==> config.mk <==
export PLATFORM = ihp-sg13g2
export DESIGN_NAME = adder_frame_acc_flat
export DESIGN_NICKNAME = d
export VERILOG_FILES = /design/src/rtl/adder_frame_acc_pkg.sv /design/src/rtl/adder_frame_acc_if.sv /design/src/rtl/adder_frame_acc_check.sv /design/src/rtl/adder_frame_acc.sv /design/src/flat_wrapper.sv
export SDC_FILE = /design/constraint.sdc
export NUM_CORES = 1
export LEC_CHECK = 0
export BUFFER_PORTS_ARGS = -buffer_cell sg13g2_buf_2
export CORE_MARGIN = 20
export CORE_UTILIZATION = 50
export DETAILED_ROUTE_END_ITERATION = 16
export GPL_TIMING_DRIVEN = 0
export PLACE_DENSITY = 0.75
export SETUP_SLACK_MARGIN = 0.05
export SYNTH_ARGS = -nofsm -noshare
export SYNTH_HDL_FRONTEND = slang
export SYNTH_HIERARCHICAL = 1
export SYNTH_SLANG_ARGS = --single-unit
==> constraint.sdc <==
create_clock -name clk -period 1.61 [get_ports clk]
set_input_delay 0.322 -clock clk [delete_from_list [all_inputs] [get_ports clk]]
set_output_delay 0.322 -clock clk [all_outputs]
set_load 0.01 [all_outputs]
==> src/rtl/adder_frame_acc_pkg.sv <==
// Shared types and defaults for the adder frame accumulator slice.
// Holds the FSM state encoding and the width helpers used by the interface and top.
package adder_pkg;

    localparam int DEFAULT_WIDTH     = 8;
    localparam int DEFAULT_FRAME_LEN = 4;

    typedef enum logic {
        ACCUM = 1'b0,
        HOLD  = 1'b1
    } state_t;

    // Accumulator must hold FRAME_LEN*(2^WIDTH-1) without wrapping.
    function automatic int acc_width(input int width, input int frame_len);
        return width + $clog2(frame_len);
    endfunction

    function automatic int cnt_width(input int frame_len);
        return $clog2(frame_len + 1);
    endfunction

endpackage

==> src/rtl/adder_frame_acc_if.sv <==
// Sample-in / summary-out bus between an adder under observation and the frame accumulator.
// Both channels use valid/ready: a transfer happens on a rising clk edge where valid && ready;
// the source holds its payload stable while valid is high and ready is low.
interface adder_intf
    import adder_pkg::*;
#(
    parameter int WIDTH     = DEFAULT_WIDTH,
    parameter int FRAME_LEN = DEFAULT_FRAME_LEN
);

    localparam int ACC_WIDTH = acc_width(WIDTH, FRAME_LEN);
    localparam int CNT_WIDTH = cnt_width(FRAME_LEN);

    logic                 in_valid;
    logic                 in_ready;
    logic [WIDTH-1:0]     in_a;
    logic [WIDTH-1:0]     in_b;
    logic [WIDTH-1:0]     in_result;
    logic                 flush;
    logic                 out_valid;
    logic                 out_ready;
    logic [ACC_WIDTH-1:0] out_sum;
    logic [CNT_WIDTH-1:0] out_count;
    logic [CNT_WIDTH-1:0] out_ovf_cnt;
    logic [CNT_WIDTH-1:0] out_mism_cnt;

    modport master (
        output in_valid, in_a, in_b, in_result, flush, out_ready,
        input  in_ready, out_valid, out_sum, out_count, out_ovf_cnt, out_mism_cnt
    );

    modport slave (
        input  in_valid, in_a, in_b, in_result, flush, out_ready,
        output in_ready, out_valid, out_sum, out_count, out_ovf_cnt, out_mism_cnt
    );

endinterface

==> src/rtl/adder_frame_acc_check.sv <==
// Per-sample adder check: recomputes a+b at WIDTH+1 bits to derive carry-out
// and whether the reported result disagrees with the true WIDTH-bit sum.
module adder_sample_check #(
    parameter int WIDTH = 8
) (
    input  logic [WIDTH-1:0] i_a,
    input  logic [WIDTH-1:0] i_b,
    input  logic [WIDTH-1:0] i_result,
    output logic             o_carry,
    output logic             o_mismatch
);

    logic [WIDTH:0] w_sum;

    assign w_sum      = {1'b0, i_a} + {1'b0, i_b};
    assign o_carry    = w_sum[WIDTH];
    assign o_mismatch = (w_sum[WIDTH-1:0] != i_result);

endmodule

==> src/rtl/adder_frame_acc.sv <==
// Accumulates adder samples into frames of FRAME_LEN (or shorter on flush) and
// holds a summary of sum, count, carry-outs and result mismatches until consumed.
module adder_frame_acc
    import adder_pkg::*;
#(
    parameter int WIDTH     = DEFAULT_WIDTH,
    parameter int FRAME_LEN = DEFAULT_FRAME_LEN
) (
    input  logic       clk,
    input  logic       rst,
    adder_intf.slave   bus,
    output state_t     o_dbg_state
);

    localparam int ACC_WIDTH = acc_width(WIDTH, FRAME_LEN);
    localparam int CNT_WIDTH = cnt_width(FRAME_LEN);
    localparam logic [CNT_WIDTH-1:0] FRAME_LEN_C = CNT_WIDTH'(FRAME_LEN);

    state_t               r_state;
    logic [ACC_WIDTH-1:0] r_acc;
    logic [CNT_WIDTH-1:0] r_cnt;
    logic [CNT_WIDTH-1:0] r_ovf_cnt;
    logic [CNT_WIDTH-1:0] r_mism_cnt;
    logic                 r_in_ready;
    logic                 r_out_valid;

    logic                 w_carry;
    logic                 w_mismatch;
    logic                 w_accept;
    logic [ACC_WIDTH-1:0] w_acc_next;
    logic [CNT_WIDTH-1:0] w_cnt_next;
    logic [CNT_WIDTH-1:0] w_ovf_next;
    logic [CNT_WIDTH-1:0] w_mism_next;
    logic                 w_frame_full;
    logic                 w_flush_go;
    logic                 w_to_hold;

    adder_sample_check #(
        .WIDTH (WIDTH)
    ) u_check (
        .i_a        (bus.in_a),
        .i_b        (bus.in_b),
        .i_result   (bus.in_result),
        .o_carry    (w_carry),
        .o_mismatch (w_mismatch)
    );

    // r_in_ready is only ever high in ACCUM, so it alone qualifies acceptance.
    assign w_accept = bus.in_valid && r_in_ready;

    always_comb begin
        w_acc_next  = r_acc;
        w_cnt_next  = r_cnt;
        w_ovf_next  = r_ovf_cnt;
        w_mism_next = r_mism_cnt;
        if (w_accept) begin
            w_acc_next  = r_acc + {{(ACC_WIDTH-WIDTH){1'b0}}, bus.in_result};
            w_cnt_next  = r_cnt + CNT_WIDTH'(1);
            w_ovf_next  = r_ovf_cnt + CNT_WIDTH'(w_carry);
            w_mism_next = r_mism_cnt + CNT_WIDTH'(w_mismatch);
        end
    end

    // A same-cycle accept counts toward the flush decision and is part of the frame.
    assign w_frame_full = w_accept && (w_cnt_next == FRAME_LEN_C);
    assign w_flush_go   = bus.flush && (w_cnt_next != '0);
    assign w_to_hold    = (r_state == ACCUM) && (w_frame_full || w_flush_go);

    always_ff @(posedge clk or posedge rst) begin
        if (rst) begin
            r_state     <= ACCUM;
            r_acc       <= '0;
            r_cnt       <= '0;
            r_ovf_cnt   <= '0;
            r_mism_cnt  <= '0;
            r_in_ready  <= 1'b0;
            r_out_valid <= 1'b0;
        end else begin
            case (r_state)
                ACCUM: begin
                    r_acc      <= w_acc_next;
                    r_cnt      <= w_cnt_next;
                    r_ovf_cnt  <= w_ovf_next;
                    r_mism_cnt <= w_mism_next;
                    r_in_ready <= 1'b1;
                    if (w_to_hold) begin
                        r_state     <= HOLD;
                        r_in_ready  <= 1'b0;
                        r_out_valid <= 1'b1;
                    end
                end
                HOLD: begin
                    // Summary registers stay frozen until the consumer takes them.
                    if (bus.out_ready) begin
                        r_state     <= ACCUM;
                        r_acc       <= '0;
                        r_cnt       <= '0;
                        r_ovf_cnt   <= '0;
                        r_mism_cnt  <= '0;
                        r_in_ready  <= 1'b1;
                        r_out_valid <= 1'b0;
                    end
                end
                default: begin
                    r_state     <= ACCUM;
                    r_in_ready  <= 1'b0;
                    r_out_valid <= 1'b0;
                end
            endcase
        end
    end

    assign bus.in_ready     = r_in_ready;
    assign bus.out_valid    = r_out_valid;
    assign bus.out_sum      = r_acc;
    assign bus.out_count    = r_cnt;
    assign bus.out_ovf_cnt  = r_ovf_cnt;
    assign bus.out_mism_cnt = r_mism_cnt;
    assign o_dbg_state      = r_state;

endmodule

==> src/flat_wrapper.sv <==
// flat-port wrapper written by rule: the top's interface ports become plain ports
module adder_frame_acc_flat import adder_pkg::*;
#(
    parameter int WIDTH     = DEFAULT_WIDTH,
    parameter int FRAME_LEN = DEFAULT_FRAME_LEN
)
  (clk, rst, o_dbg_state, bus_in_valid, bus_in_a, bus_in_b, bus_in_result, bus_flush, bus_out_ready, bus_in_ready, bus_out_valid, bus_out_sum, bus_out_count, bus_out_ovf_cnt, bus_out_mism_cnt);
  adder_intf #(.WIDTH(WIDTH), .FRAME_LEN(FRAME_LEN)) bus_i ();
  input  logic clk;
  input  logic rst;
  output state_t o_dbg_state;
  input wire logic [$bits(bus_i.in_valid)-1:0] bus_in_valid;
  input wire logic [$bits(bus_i.in_a)-1:0] bus_in_a;
  input wire logic [$bits(bus_i.in_b)-1:0] bus_in_b;
  input wire logic [$bits(bus_i.in_result)-1:0] bus_in_result;
  input wire logic [$bits(bus_i.flush)-1:0] bus_flush;
  input wire logic [$bits(bus_i.out_ready)-1:0] bus_out_ready;
  output wire logic [$bits(bus_i.in_ready)-1:0] bus_in_ready;
  output wire logic [$bits(bus_i.out_valid)-1:0] bus_out_valid;
  output wire logic [$bits(bus_i.out_sum)-1:0] bus_out_sum;
  output wire logic [$bits(bus_i.out_count)-1:0] bus_out_count;
  output wire logic [$bits(bus_i.out_ovf_cnt)-1:0] bus_out_ovf_cnt;
  output wire logic [$bits(bus_i.out_mism_cnt)-1:0] bus_out_mism_cnt;
  assign bus_i.in_valid = bus_in_valid;
  assign bus_i.in_a = bus_in_a;
  assign bus_i.in_b = bus_in_b;
  assign bus_i.in_result = bus_in_result;
  assign bus_i.flush = bus_flush;
  assign bus_i.out_ready = bus_out_ready;
  assign bus_in_ready = bus_i.in_ready;
  assign bus_out_valid = bus_i.out_valid;
  assign bus_out_sum = bus_i.out_sum;
  assign bus_out_count = bus_i.out_count;
  assign bus_out_ovf_cnt = bus_i.out_ovf_cnt;
  assign bus_out_mism_cnt = bus_i.out_mism_cnt;
  adder_frame_acc #(.WIDTH(WIDTH), .FRAME_LEN(FRAME_LEN)) u_core (.clk(clk), .rst(rst), .bus(bus_i), .o_dbg_state(o_dbg_state));
endmodule
==> reports/results.ini, run 1 <==
[grt]
grtUsagemetal4=0
grt_max_degree=9
grtUsagemetal2=0.184
grt_use_metal3=0.104
grt_pass1_wl_mm=11.7
grt_pass1_vias=1962
antenna_found_initial=0
overflow=0
grt.total_usage=0.0696
grt_busiest_layer=Metal2

[timing]
fin_tns_setup_ns=0
finalCritPeriodShare=0.954
drv_fanout=0
finalHoldViolCount=0
min_period_ns=1.54
clock.fmax_ghz=0.651
max_slew.worst_pin.slew_ns=0.353
clock_skew_ns=0.00204
slew_headroom=0.859
finalSetupViolations=0
layout_setup_ws_ns=0.0747
final-max-slew-violation-count=0
grt_setup_unrepaired=true

[worst_setup_path]
regToRegSetupSlack_ns=0.21
path_depth=12
crit_path_end_kind=register
cp_num_buf_inv=2
crit_chain=buf_16 -> a21o_1 -> a21oi_2 -> a21o_1 -> a221oi_1 -> buf_2 -> o21ai_1 -> and4_1 -> or3_1 -> nand3_1 -> xor2_1 -> nor2_1
worstSetupStartpointType=primary input
timing.rr.end=u_core/bus.out_sum[6]
crit_fanout=5
path_common_cell=a21o_1
worst_ep_required_time_ns=1.68
cp_slowest_cell=and4_1
rr_startpoint=u_core/o_dbg_state
path_delay_family=compound AO/OA/AOI/OAI gates
crit_type=primary input to register
cp.arrival_ns=1.61
ff2ff_path_depth=8
max_stage_delay_ns=0.19

[outcome]
outcome=finished clean

[pwr]
irDropWorstVdd_mv=5.92
cellPowerDensity_nw_per_um2=624
leakage_nw=146

[cts]
tritoncts=done
hold_buffers=0
cts.clk_slew.worst_paths_ns=0.04
cts_max_path_buffers=2
h-tree-depth=2
clock_sinks=22
clockRootBuffer=buf_4
cts_buffers=5
clk_latency_ns=0.19

[logic_synthesis]
mappedNetlistArea_um2=3350
ys_ff_latch=22
synth_fp_nets=281
ys_top_cells_by_area=dfrbpq_1 32%, o21ai_1 8.7%, nand2_1 6.3%
synth_top_area_frac=0.322
synth-seq-area-share=0.322
synthCells=252
yosys.area.top_type=dfrbpq_1
synth_cell_types=31
avgSynthCellArea_um2=13.3
ys.flop_type=dfrbpq_1
ys_warn_count=5

[min_path]
min_path_cells=1
hold_path.class=register to register
hold_end=u_core/bus.out_mism_cnt[2]
hp-start=u_core/bus.out_mism_cnt[2]

[layout]
nets=356
area_delta_synth_final_pct=23.4
final_cell_mix=51 x buf_2, 32 x o21ai_1, 27 x nor2_1, 27 x nand2_1, 22 x dfrbpq_1
drive_above_1_share=0.211
diodes=0
mostFrequentLayoutCell=buf_2

[floorplanning]
coreArea_um2=6170
die_w_um=122
ioPinCount=51
die_area_um2=14900
taps=0
row_count=20
die_h_um=122
start_util=0.543

[run]
drv_cap=0

[routing]
drc=0
routedWlPerCell_um=22.4
drt-pass1-iter-count=4
vias=1981
ant_nets=0
drt_iter0_drc=117
vias_per_cell=6.06
wirelength_mm=7.33

[placed_design]
dp_worst_setup_slack_ns=-0.343
port_buffers=50
dp_hpwl_mm=5.78
place.gp.congestion=0.483

## cells in the mapped netlist (all sizes together) (7+ instances only)
library cell	count
a21o	8
a21oi	10
a22oi	7
and2	8
dfrbpq	22
inv	14
nand2	29
nand3	7
nor2	29
nor3	9
o21ai	32
or2	7
xnor2	14
xor2	12
## registers in the layout (all words and copies together), names as in the netlist
register and flops:
u_core/bus.in_ready 1, u_core/bus.out_valid 1, u_core/bus.out_sum 10, u_core/o_dbg_state 1, u_core/bus.out_ovf_cnt 3, u_core/bus.out_count 3, u_core/bus.out_mism_cnt 3
## worst register-to-register path, stage by stage, from the launching register on
cell and delay (ns):
dfrbpq_1 0.19, buf_1 0.10, buf_1 0.17, nand2b_1 0.20, buf_1 0.14, buf_1 0.19
nor3_1 0.07, a221oi_1 0.09, nand3_1 0.12
## timing repair
item,CTS,global route
gates resized for setup,4,6
pin swaps,9,9
setup buffers,4,5
hold endpoints to repair,0,0
endpoints found under the setup margin,6,6
## cell type report
| cell class | count | area [um^2] |
|---|---|---|
| timing repair buffer | 68 | 675 |
| buffer | 5 | 39.9 |
| sequential | 22 | 1080 |
| multi-input combinational | 211 | 2180 |
| clock inverter | 2 | 10.9 |
| fill | 343 | 2030 |
| inverter | 14 | 76.2 |
| clock buffer | 5 | 72.6 |
## layer usage
metal,part of all wire,routed length (um),vias to the layer above
Metal5,0,0,-
Metal4,0.021,157,0
Metal3,0.41,3020,51
Metal2,0.57,4160,879
Metal1,-,-,1051
## worst max path at each step
stage,startpoint,endpoint,slack (ns)
after floorplan,bus_in_b[0],u_core/bus.out_mism_cnt[1],-0.001
after global placement,bus_in_b[0],u_core/bus.out_ovf_cnt[2],-0.30
after detailed placement,bus_in_b[0],u_core/bus.out_mism_cnt[1],-0.34
after CTS,bus_in_a[0],u_core/bus.out_mism_cnt[1],0.02
after global routing,bus_in_a[0],u_core/bus.out_mism_cnt[1],-0.08
final,bus_in_a[0],u_core/bus.out_mism_cnt[1],0.07
## power by group
part / internal [W] / switching, W
Combinational: 0.000493 / 0.000601
Clock: 0.000118 / 0.000119
Sequential: 0.00108 / 0.000171
Total: 0.00169 / 0.000891
## stage by stage
stage	instance area, um^2	hold slack (ns)	std cells	util	total power [W]
2_1_floorplan	3350	0.294	252	-	0.00190
3_3_place_gp	3800	0.282	302	0.617	0.00227
3_5_place_dp	3870	0.283	311	0.627	0.00232
4_1_cts	4060	0.294	322	0.658	0.00257
5_1_grt	4140	0.309	327	0.670	0.00276
6_report	4140	0.289	327	0.670	0.00258
## cell families (layout without fill, tap and decap cells)
| family | count (synthesis) | in the layout | synth area share |
|---|---|---|---|
| xor+xnor | 26 | 26 | 0.113 |
| compound gates | 63 | 63 | 0.194 |
| mux | 4 | 4 | 0.0217 |
| flops | 22 | 22 | 0.322 |
| buf+inv | 19 | 94 | 0.0347 |
| simple gates | 118 | 118 | 0.315 |
No activity file was read; power rests on OpenSTA's default activity.
==> run 2: changes to the inputs <==
--- a/config.mk
+++ b/config.mk
@@ -7,10 +7,11 @@
 export LEC_CHECK = 0
 export BUFFER_PORTS_ARGS = -buffer_cell sg13g2_buf_2
 export CORE_MARGIN = 20
-export CORE_UTILIZATION = 50
+export CORE_UTILIZATION = 51
+export CTS_BUF_LIST = sg13g2_buf_8
 export DETAILED_ROUTE_END_ITERATION = 16
 export GPL_TIMING_DRIVEN = 0
-export PLACE_DENSITY = 0.75
+export PLACE_DENSITY = 0.76
 export SETUP_SLACK_MARGIN = 0.05
 export SYNTH_ARGS = -nofsm -noshare
 export SYNTH_HDL_FRONTEND = slang
==> reports/results.ini, run 2 (same netlist as run 1, synthesis figures left out) <==
[worst_setup_path]
max_stage_delay_ns=0.14  ; was 0.19 ns
regToRegSetupSlack_ns=0.25  ; was 0.21 ns
crit_fanout=5  ; unchanged
path_delay_family=compound AO/OA/AOI/OAI gates  ; unchanged
crit_chain=buf_16 -> a21o_1 -> a21oi_2 -> a21o_1 -> a221oi_1 -> buf_2 -> or2_1 -> a21oi_2 -> o21ai_1 -> buf_2 -> nand2_1 -> nor3_1 -> a21oi_1 -> o21ai_1  ; was buf_16 -> a21o_1 -> a21oi_2 -> a21o_1 -> a221oi_1 -> buf_2 -> o21ai_1 -> and4_1 -> or3_1 -> nand3_1 -> xor2_1 -> nor2_1
cp.arrival_ns=1.60  ; was 1.61 ns
worst_ep_required_time_ns=1.62  ; was 1.68 ns
worstSetupStartpointType=primary input  ; unchanged
cp_slowest_cell=a221oi_1  ; was and4_1
crit_type=primary input to register  ; unchanged
cp_num_buf_inv=3  ; was 2
crit_path_end_kind=register  ; unchanged

[pwr]
irDropWorstVdd_mv=6.55  ; was 5.92 mV
p_total_w=0.00272  ; was 0.00258 W
cellPowerDensity_nw_per_um2=644  ; was 624 nW/um^2
leakage_nw=138  ; was 146 nW

[cts]
hold_buffers=0  ; unchanged
cts_buffers=5  ; unchanged
cts_max_path_buffers=2  ; unchanged
clock_sinks=22  ; unchanged
clockRootBuffer=buf_8  ; was buf_4
clk_latency_ns=0.14  ; was 0.19 ns
h-tree-depth=2  ; unchanged
cts.clk_slew.worst_paths_ns=0.03  ; was 0.04 ns
tritoncts=done  ; unchanged

[timing]
finalSetupViolations=0  ; unchanged
holdWs_ns=0.289  ; about the same
slew_headroom=0.851  ; was 0.859
clock_skew_ns=0.00317  ; was 0.00204 ns
clock.fmax_ghz=0.629  ; was 0.651 GHz
drv_fanout=0  ; unchanged
min_period_ns=1.59  ; was 1.54 ns
final-max-slew-violation-count=0  ; unchanged
finalCritPeriodShare=0.987  ; was 0.954
max_slew.worst_pin.slew_ns=0.373  ; was 0.353 ns
finalHoldViolCount=0  ; unchanged
grt_setup_unrepaired=true  ; unchanged

[routing]
dr_wl_metal3_mm=3.14  ; was 3.02 mm
drc=0  ; unchanged
dr_wl_metal4_um=90  ; was 157 um
ant_nets=0  ; unchanged
vias=1953  ; was 1981
top_layer_used=Metal4  ; unchanged
routedWlPerCell_um=21.8  ; was 22.4 um
metal2_length_mm=4.01  ; was 4.16 mm
wirelength_mm=7.24  ; was 7.33 mm
vias_per_cell=5.88  ; was 6.06
drt_iter0_drc=109  ; was 117
drt-pass1-iter-count=4  ; unchanged

[placed_design]
place.gp.congestion=0.483  ; about the same
dp_hpwl_mm=5.55  ; was 5.78 mm
port_buffers=50  ; unchanged

[floorplanning]
row_count=20  ; unchanged
die_h_um=121  ; was 122 um
die_w_um=121  ; was 122 um
start_util=0.550  ; was 0.543
taps=0  ; unchanged
die_area_um2=14700  ; was 14900 um^2
coreArea_um2=6100  ; was 6170 um^2
ioPinCount=51  ; unchanged

[layout]
nets=361  ; was 356
mostFrequentLayoutCell=buf_2  ; unchanged
area_delta_synth_final_pct=25.8  ; was 23.4%
fillCellCount=330  ; was 343
drive_above_1_share=0.205  ; was 0.211
largest_reg_flops=10  ; unchanged
fin_util=0.692  ; was 0.670
multi_input_area_um2=2180  ; unchanged
final_cell_mix=51 x buf_2, 32 x o21ai_1, 28 x nand2_1  ; was 51 x buf_2, 32 x o21ai_1, 27 x nor2_1, 27 x nand2_1, 22 x dfrbpq_1
seqCellArea_um2=1080  ; unchanged
diodes=0  ; unchanged

[outcome]
outcome=finished clean  ; unchanged

[grt]
grt.total_usage=0.0706  ; was 0.0696
grt_pass1_wl_mm=11.8  ; was 11.7 mm
grt_max_degree=9  ; unchanged
grt_pass1_vias=2012  ; was 1962
antenna_found_initial=0  ; unchanged
overflow=0  ; unchanged

[run]
drv_cap=0  ; unchanged

[min_path]
hold_path.class=register to register  ; unchanged

==> run 2: stage by stage <==
step / TNS, ns / cell area [um^2] / worst slack, ns / instances
after CTS: 0 / 4180 / 0.0328 / 330
after global placement: -1.47 / 3800 / -0.285 / 302
after floorplan: -0.00124 / 3350 / -0.00124 / 252
after detailed placement: -1.56 / 3880 / -0.300 / 312
after global routing: -0.226 / 4220 / -0.0751 / 332
final: 0 / 4220 / 0.0204 / 332
==> run 2: cell type report <==
type / instances / area share
multi-input combinational: 211 / 0.518
inverter: 14 / 0.0181
clock buffer: 5 / 0.0280
timing repair buffer: 73 / 0.169
sequential: 22 / 0.256
buffer: 5 / 0.00947
clock inverter: 2 / 0.00258
==> run 2: final timing paths <==
check,start,to,cells after the start
hold / removal,u_core/bus.out_valid,u_core/bus.out_valid,2
setup / recovery,bus_in_a[0],u_core/bus.out_ovf_cnt[1],14
hold reg to reg,u_core/bus.out_valid,u_core/bus.out_valid,2
min in group asynchronous,rst,u_core/bus.out_sum[9],3
max in group asynchronous,rst,u_core/bus.out_mism_cnt[1],4
setup reg to reg,u_core/o_dbg_state,u_core/bus.out_sum[6],8
==> run 2: where the power goes <==
part	total, W	switching [W]	internal (W)
combinational	0.00110	0.000599	0.000500
sequential	0.00125	0.000167	0.00108
clock	0.000367	0.000135	0.000232
total	0.00272	0.000901	0.00181
==> run 2: what timing repair did <==
item,in CTS,in global routing
gates resized for setup,5,4
setup endpoints to repair,6,9
setup buffers,11,4
pin swaps,10,13
==> run 2: routing by layer <==
metal / vias to the layer above / GRT usage
Metal5: - / 0
Metal4: 0 / 0
Metal3: 28 / 0.110
Metal2: 865 / 0.181
Metal1: 1060 / -
==> run 2: worst reg2reg max path, delay by kind of cell, from the launching register on <==
kind / cells / stage delay, ns
flops: 1 / 0.19
compound gates: 1 / 0.10
buf+inv: 4 / 0.57
simple gates: 3 / 0.37
==> run 3: changes to the inputs <==
--- a/config.mk
+++ b/config.mk
@@ -9,6 +9,7 @@
 export CORE_MARGIN = 20
 export CORE_UTILIZATION = 51
 export CTS_BUF_LIST = sg13g2_buf_8
+export CTS_CLUSTER_DIAMETER = 40
 export DETAILED_ROUTE_END_ITERATION = 16
 export GPL_TIMING_DRIVEN = 0
 export PLACE_DENSITY = 0.76
==> constraint.sdc (replaced) <==
create_clock -name clk -period 1.61 [get_ports clk]
set_input_delay 0 -clock clk [delete_from_list [all_inputs] [get_ports clk]]
set_output_delay 0 -clock clk [all_outputs]
set_load 0.01 [all_outputs]
==> reports/results.ini, run 3 (same netlist as run 1, synthesis figures left out) <==
[outcome]
outcome=finished clean  ; unchanged

[layout]
drive_above_1_share=0.196  ; was 0.205
mostFrequentLayoutCell=buf_2  ; unchanged
design_area_um2=4020  ; was 4220 um^2
area_delta_synth_final_pct=20.0  ; was 25.8%
instances_no_fill=321  ; was 332
nets=350  ; was 361
fillCellCount=337  ; was 330
final_cell_mix=53 x buf_2, 32 x o21ai_1, 29 x nand2_1  ; was 51 x buf_2, 32 x o21ai_1, 28 x nand2_1
largest_reg_flops=10  ; unchanged
diodes=0  ; unchanged

[cts]
cts_resized=0  ; was 5
tritoncts=done  ; unchanged
hold_buffers=0  ; unchanged
cts_buffers=5  ; unchanged
clockRootBuffer=buf_8  ; unchanged
cts.clk_slew.worst_paths_ns=0.03  ; about the same
h-tree-depth=2  ; unchanged
clk_latency_ns=0.14  ; about the same
cts_max_path_buffers=2  ; unchanged
clock_sinks=22  ; unchanged
cts_setup_buffers=0  ; was 11

[timing]
fin_tns_setup_ns=0  ; unchanged
drv_fanout=0  ; unchanged
grt_setup_unrepaired=false  ; was true
final-max-slew-violation-count=0  ; unchanged
clock_skew_ns=0.00179  ; was 0.00317 ns
max_slew.worst_pin.slew_ns=0.353  ; was 0.373 ns
finalSetupViolations=0  ; unchanged
min_period_ns=1.45  ; was 1.59 ns
finalHoldViolCount=0  ; unchanged
clock.fmax_ghz=0.692  ; was 0.629 GHz
slew_headroom=0.859  ; was 0.851
finalCritPeriodShare=0.898  ; was 0.987
holdWs_ns=0.126  ; was 0.289 ns

[grt]
grt_use_metal3=0.107  ; was 0.110
grt_max_degree=9  ; unchanged
grt_pass1_vias=1994  ; was 2012
antenna_found_initial=0  ; unchanged
overflow=0  ; unchanged
grt_pass1_wl_mm=11.4  ; was 11.8 mm
grtUsagemetal4=0  ; unchanged
grtUsagemetal2=0.173  ; was 0.181
grt_busiest_layer=Metal2  ; unchanged
grt.total_usage=0.0682  ; was 0.0706

[min_path]
min_path_cells=3  ; was 2
hold_path.class=primary input to register  ; was register to register

[floorplanning]
start_util=0.550  ; unchanged
coreArea_um2=6100  ; unchanged
ioPinCount=51  ; unchanged
die_h_um=121  ; unchanged
taps=0  ; unchanged
row_count=20  ; unchanged
die_w_um=121  ; unchanged
die_area_um2=14700  ; unchanged

[placed_design]
placed_area_um2=3880  ; unchanged
dp_hpwl_mm=5.56  ; was 5.55 mm
place.gp.congestion=0.490  ; was 0.483
dp.cells=312  ; unchanged
port_buffers=50  ; unchanged

[run]
drv_cap=0  ; unchanged

[routing]
vias=1895  ; was 1953
vias_per_cell=5.90  ; was 5.88
drc=0  ; unchanged
ant_nets=0  ; unchanged
drt-pass1-iter-count=4  ; unchanged
wirelength_mm=6.82  ; was 7.24 mm
routedWlPerCell_um=21.2  ; was 21.8 um
drt_iter0_drc=117  ; was 109

[worst_setup_path]
ff2ff_path_depth=8  ; unchanged
crit_type=primary input to register  ; unchanged
regToRegSetupSlack_ns=0.26  ; was 0.25 ns
cp.arrival_ns=1.45  ; was 1.60 ns
crit_path_end_kind=register  ; unchanged
worstSetupStartpointType=primary input  ; unchanged
crit_fanout=5  ; unchanged
worst_ep_required_time_ns=1.61  ; was 1.62 ns

[pwr]
p_total_w=0.00267  ; was 0.00272 W
irDropWorstVdd_mv=11.3  ; was 6.55 mV
leakage_nw=149  ; was 138 nW
cellPowerDensity_nw_per_um2=664  ; was 644 nW/um^2

-- run 3: changes by cell type in the layout (fill, tap and decap cells not counted) --
cell	change
a21oi_2	-2
buf_1	-10
nor4_2	-1
buf_2	+2
a21oi_1	+2
buf_8	-1
nand2_2	-1
buf_16	-2
nand2_1	+1
nor4_1	+1
-- run 3: critical path: stages --
cell and delay [ns]:
buf_2 0.08, a21o_1 0.12, a21oi_2 0.07, a21o_1 0.15, a221oi_1 0.15, buf_2 0.13
or2_1 0.09, a21oi_1 0.04, o21ai_1 0.23, nand2_1 0.13, nor3_1 0.10, a21oi_1 0.06
o21ai_1 0.11
-- run 3: power breakdown --
part	switching (W)	internal, W
sequential	0.000165	0.00108
clock	0.000136	0.000232
combinational	0.000584	0.000473
-- run 3: worst paths after layout --
path / to / from
max in group asynchronous: u_core/bus.in_ready / rst
hold / removal: u_core/o_dbg_state / bus_out_ready
min in group asynchronous: u_core/bus.out_ovf_cnt[1] / rst
hold reg to reg: u_core/bus.out_mism_cnt[2] / u_core/bus.out_mism_cnt[2]
setup reg to reg: u_core/bus.out_sum[6] / u_core/o_dbg_state
setup / recovery: u_core/bus.out_ovf_cnt[1] / bus_in_b[0]
-- run 3: metrics by stage --
| step | util | setup WS (ns) |
|---|---|---|
| after floorplan | - | 0.287 |
| after global placement | 0.624 | -0.0270 |
| after detailed placement | 0.636 | -0.0691 |
| after CTS | 0.657 | 0.0753 |
| final | 0.660 | 0.165 |
| after global routing | 0.660 | 0.0805 |
-- run 3: final cells by class --
cell class / count / area, um^2 / area share
Clock buffer: 5 / 118 / 0.0293
Clock inverter: 2 / 10.9 / 0.00271
Multi-Input combinational cell: 211 / 2160 / 0.536
Sequential cell: 22 / 1080 / 0.268
Buffer: 5 / 39.9 / 0.00992
Inverter: 14 / 76.2 / 0.0189
Timing Repair Buffer: 62 / 543 / 0.135
-- run 3: routing by layer --
layer	share of wire	wire, um
Metal2	0.55	3780
Metal3	0.43	2970
Metal4	0.011	72
Metal5	0	0
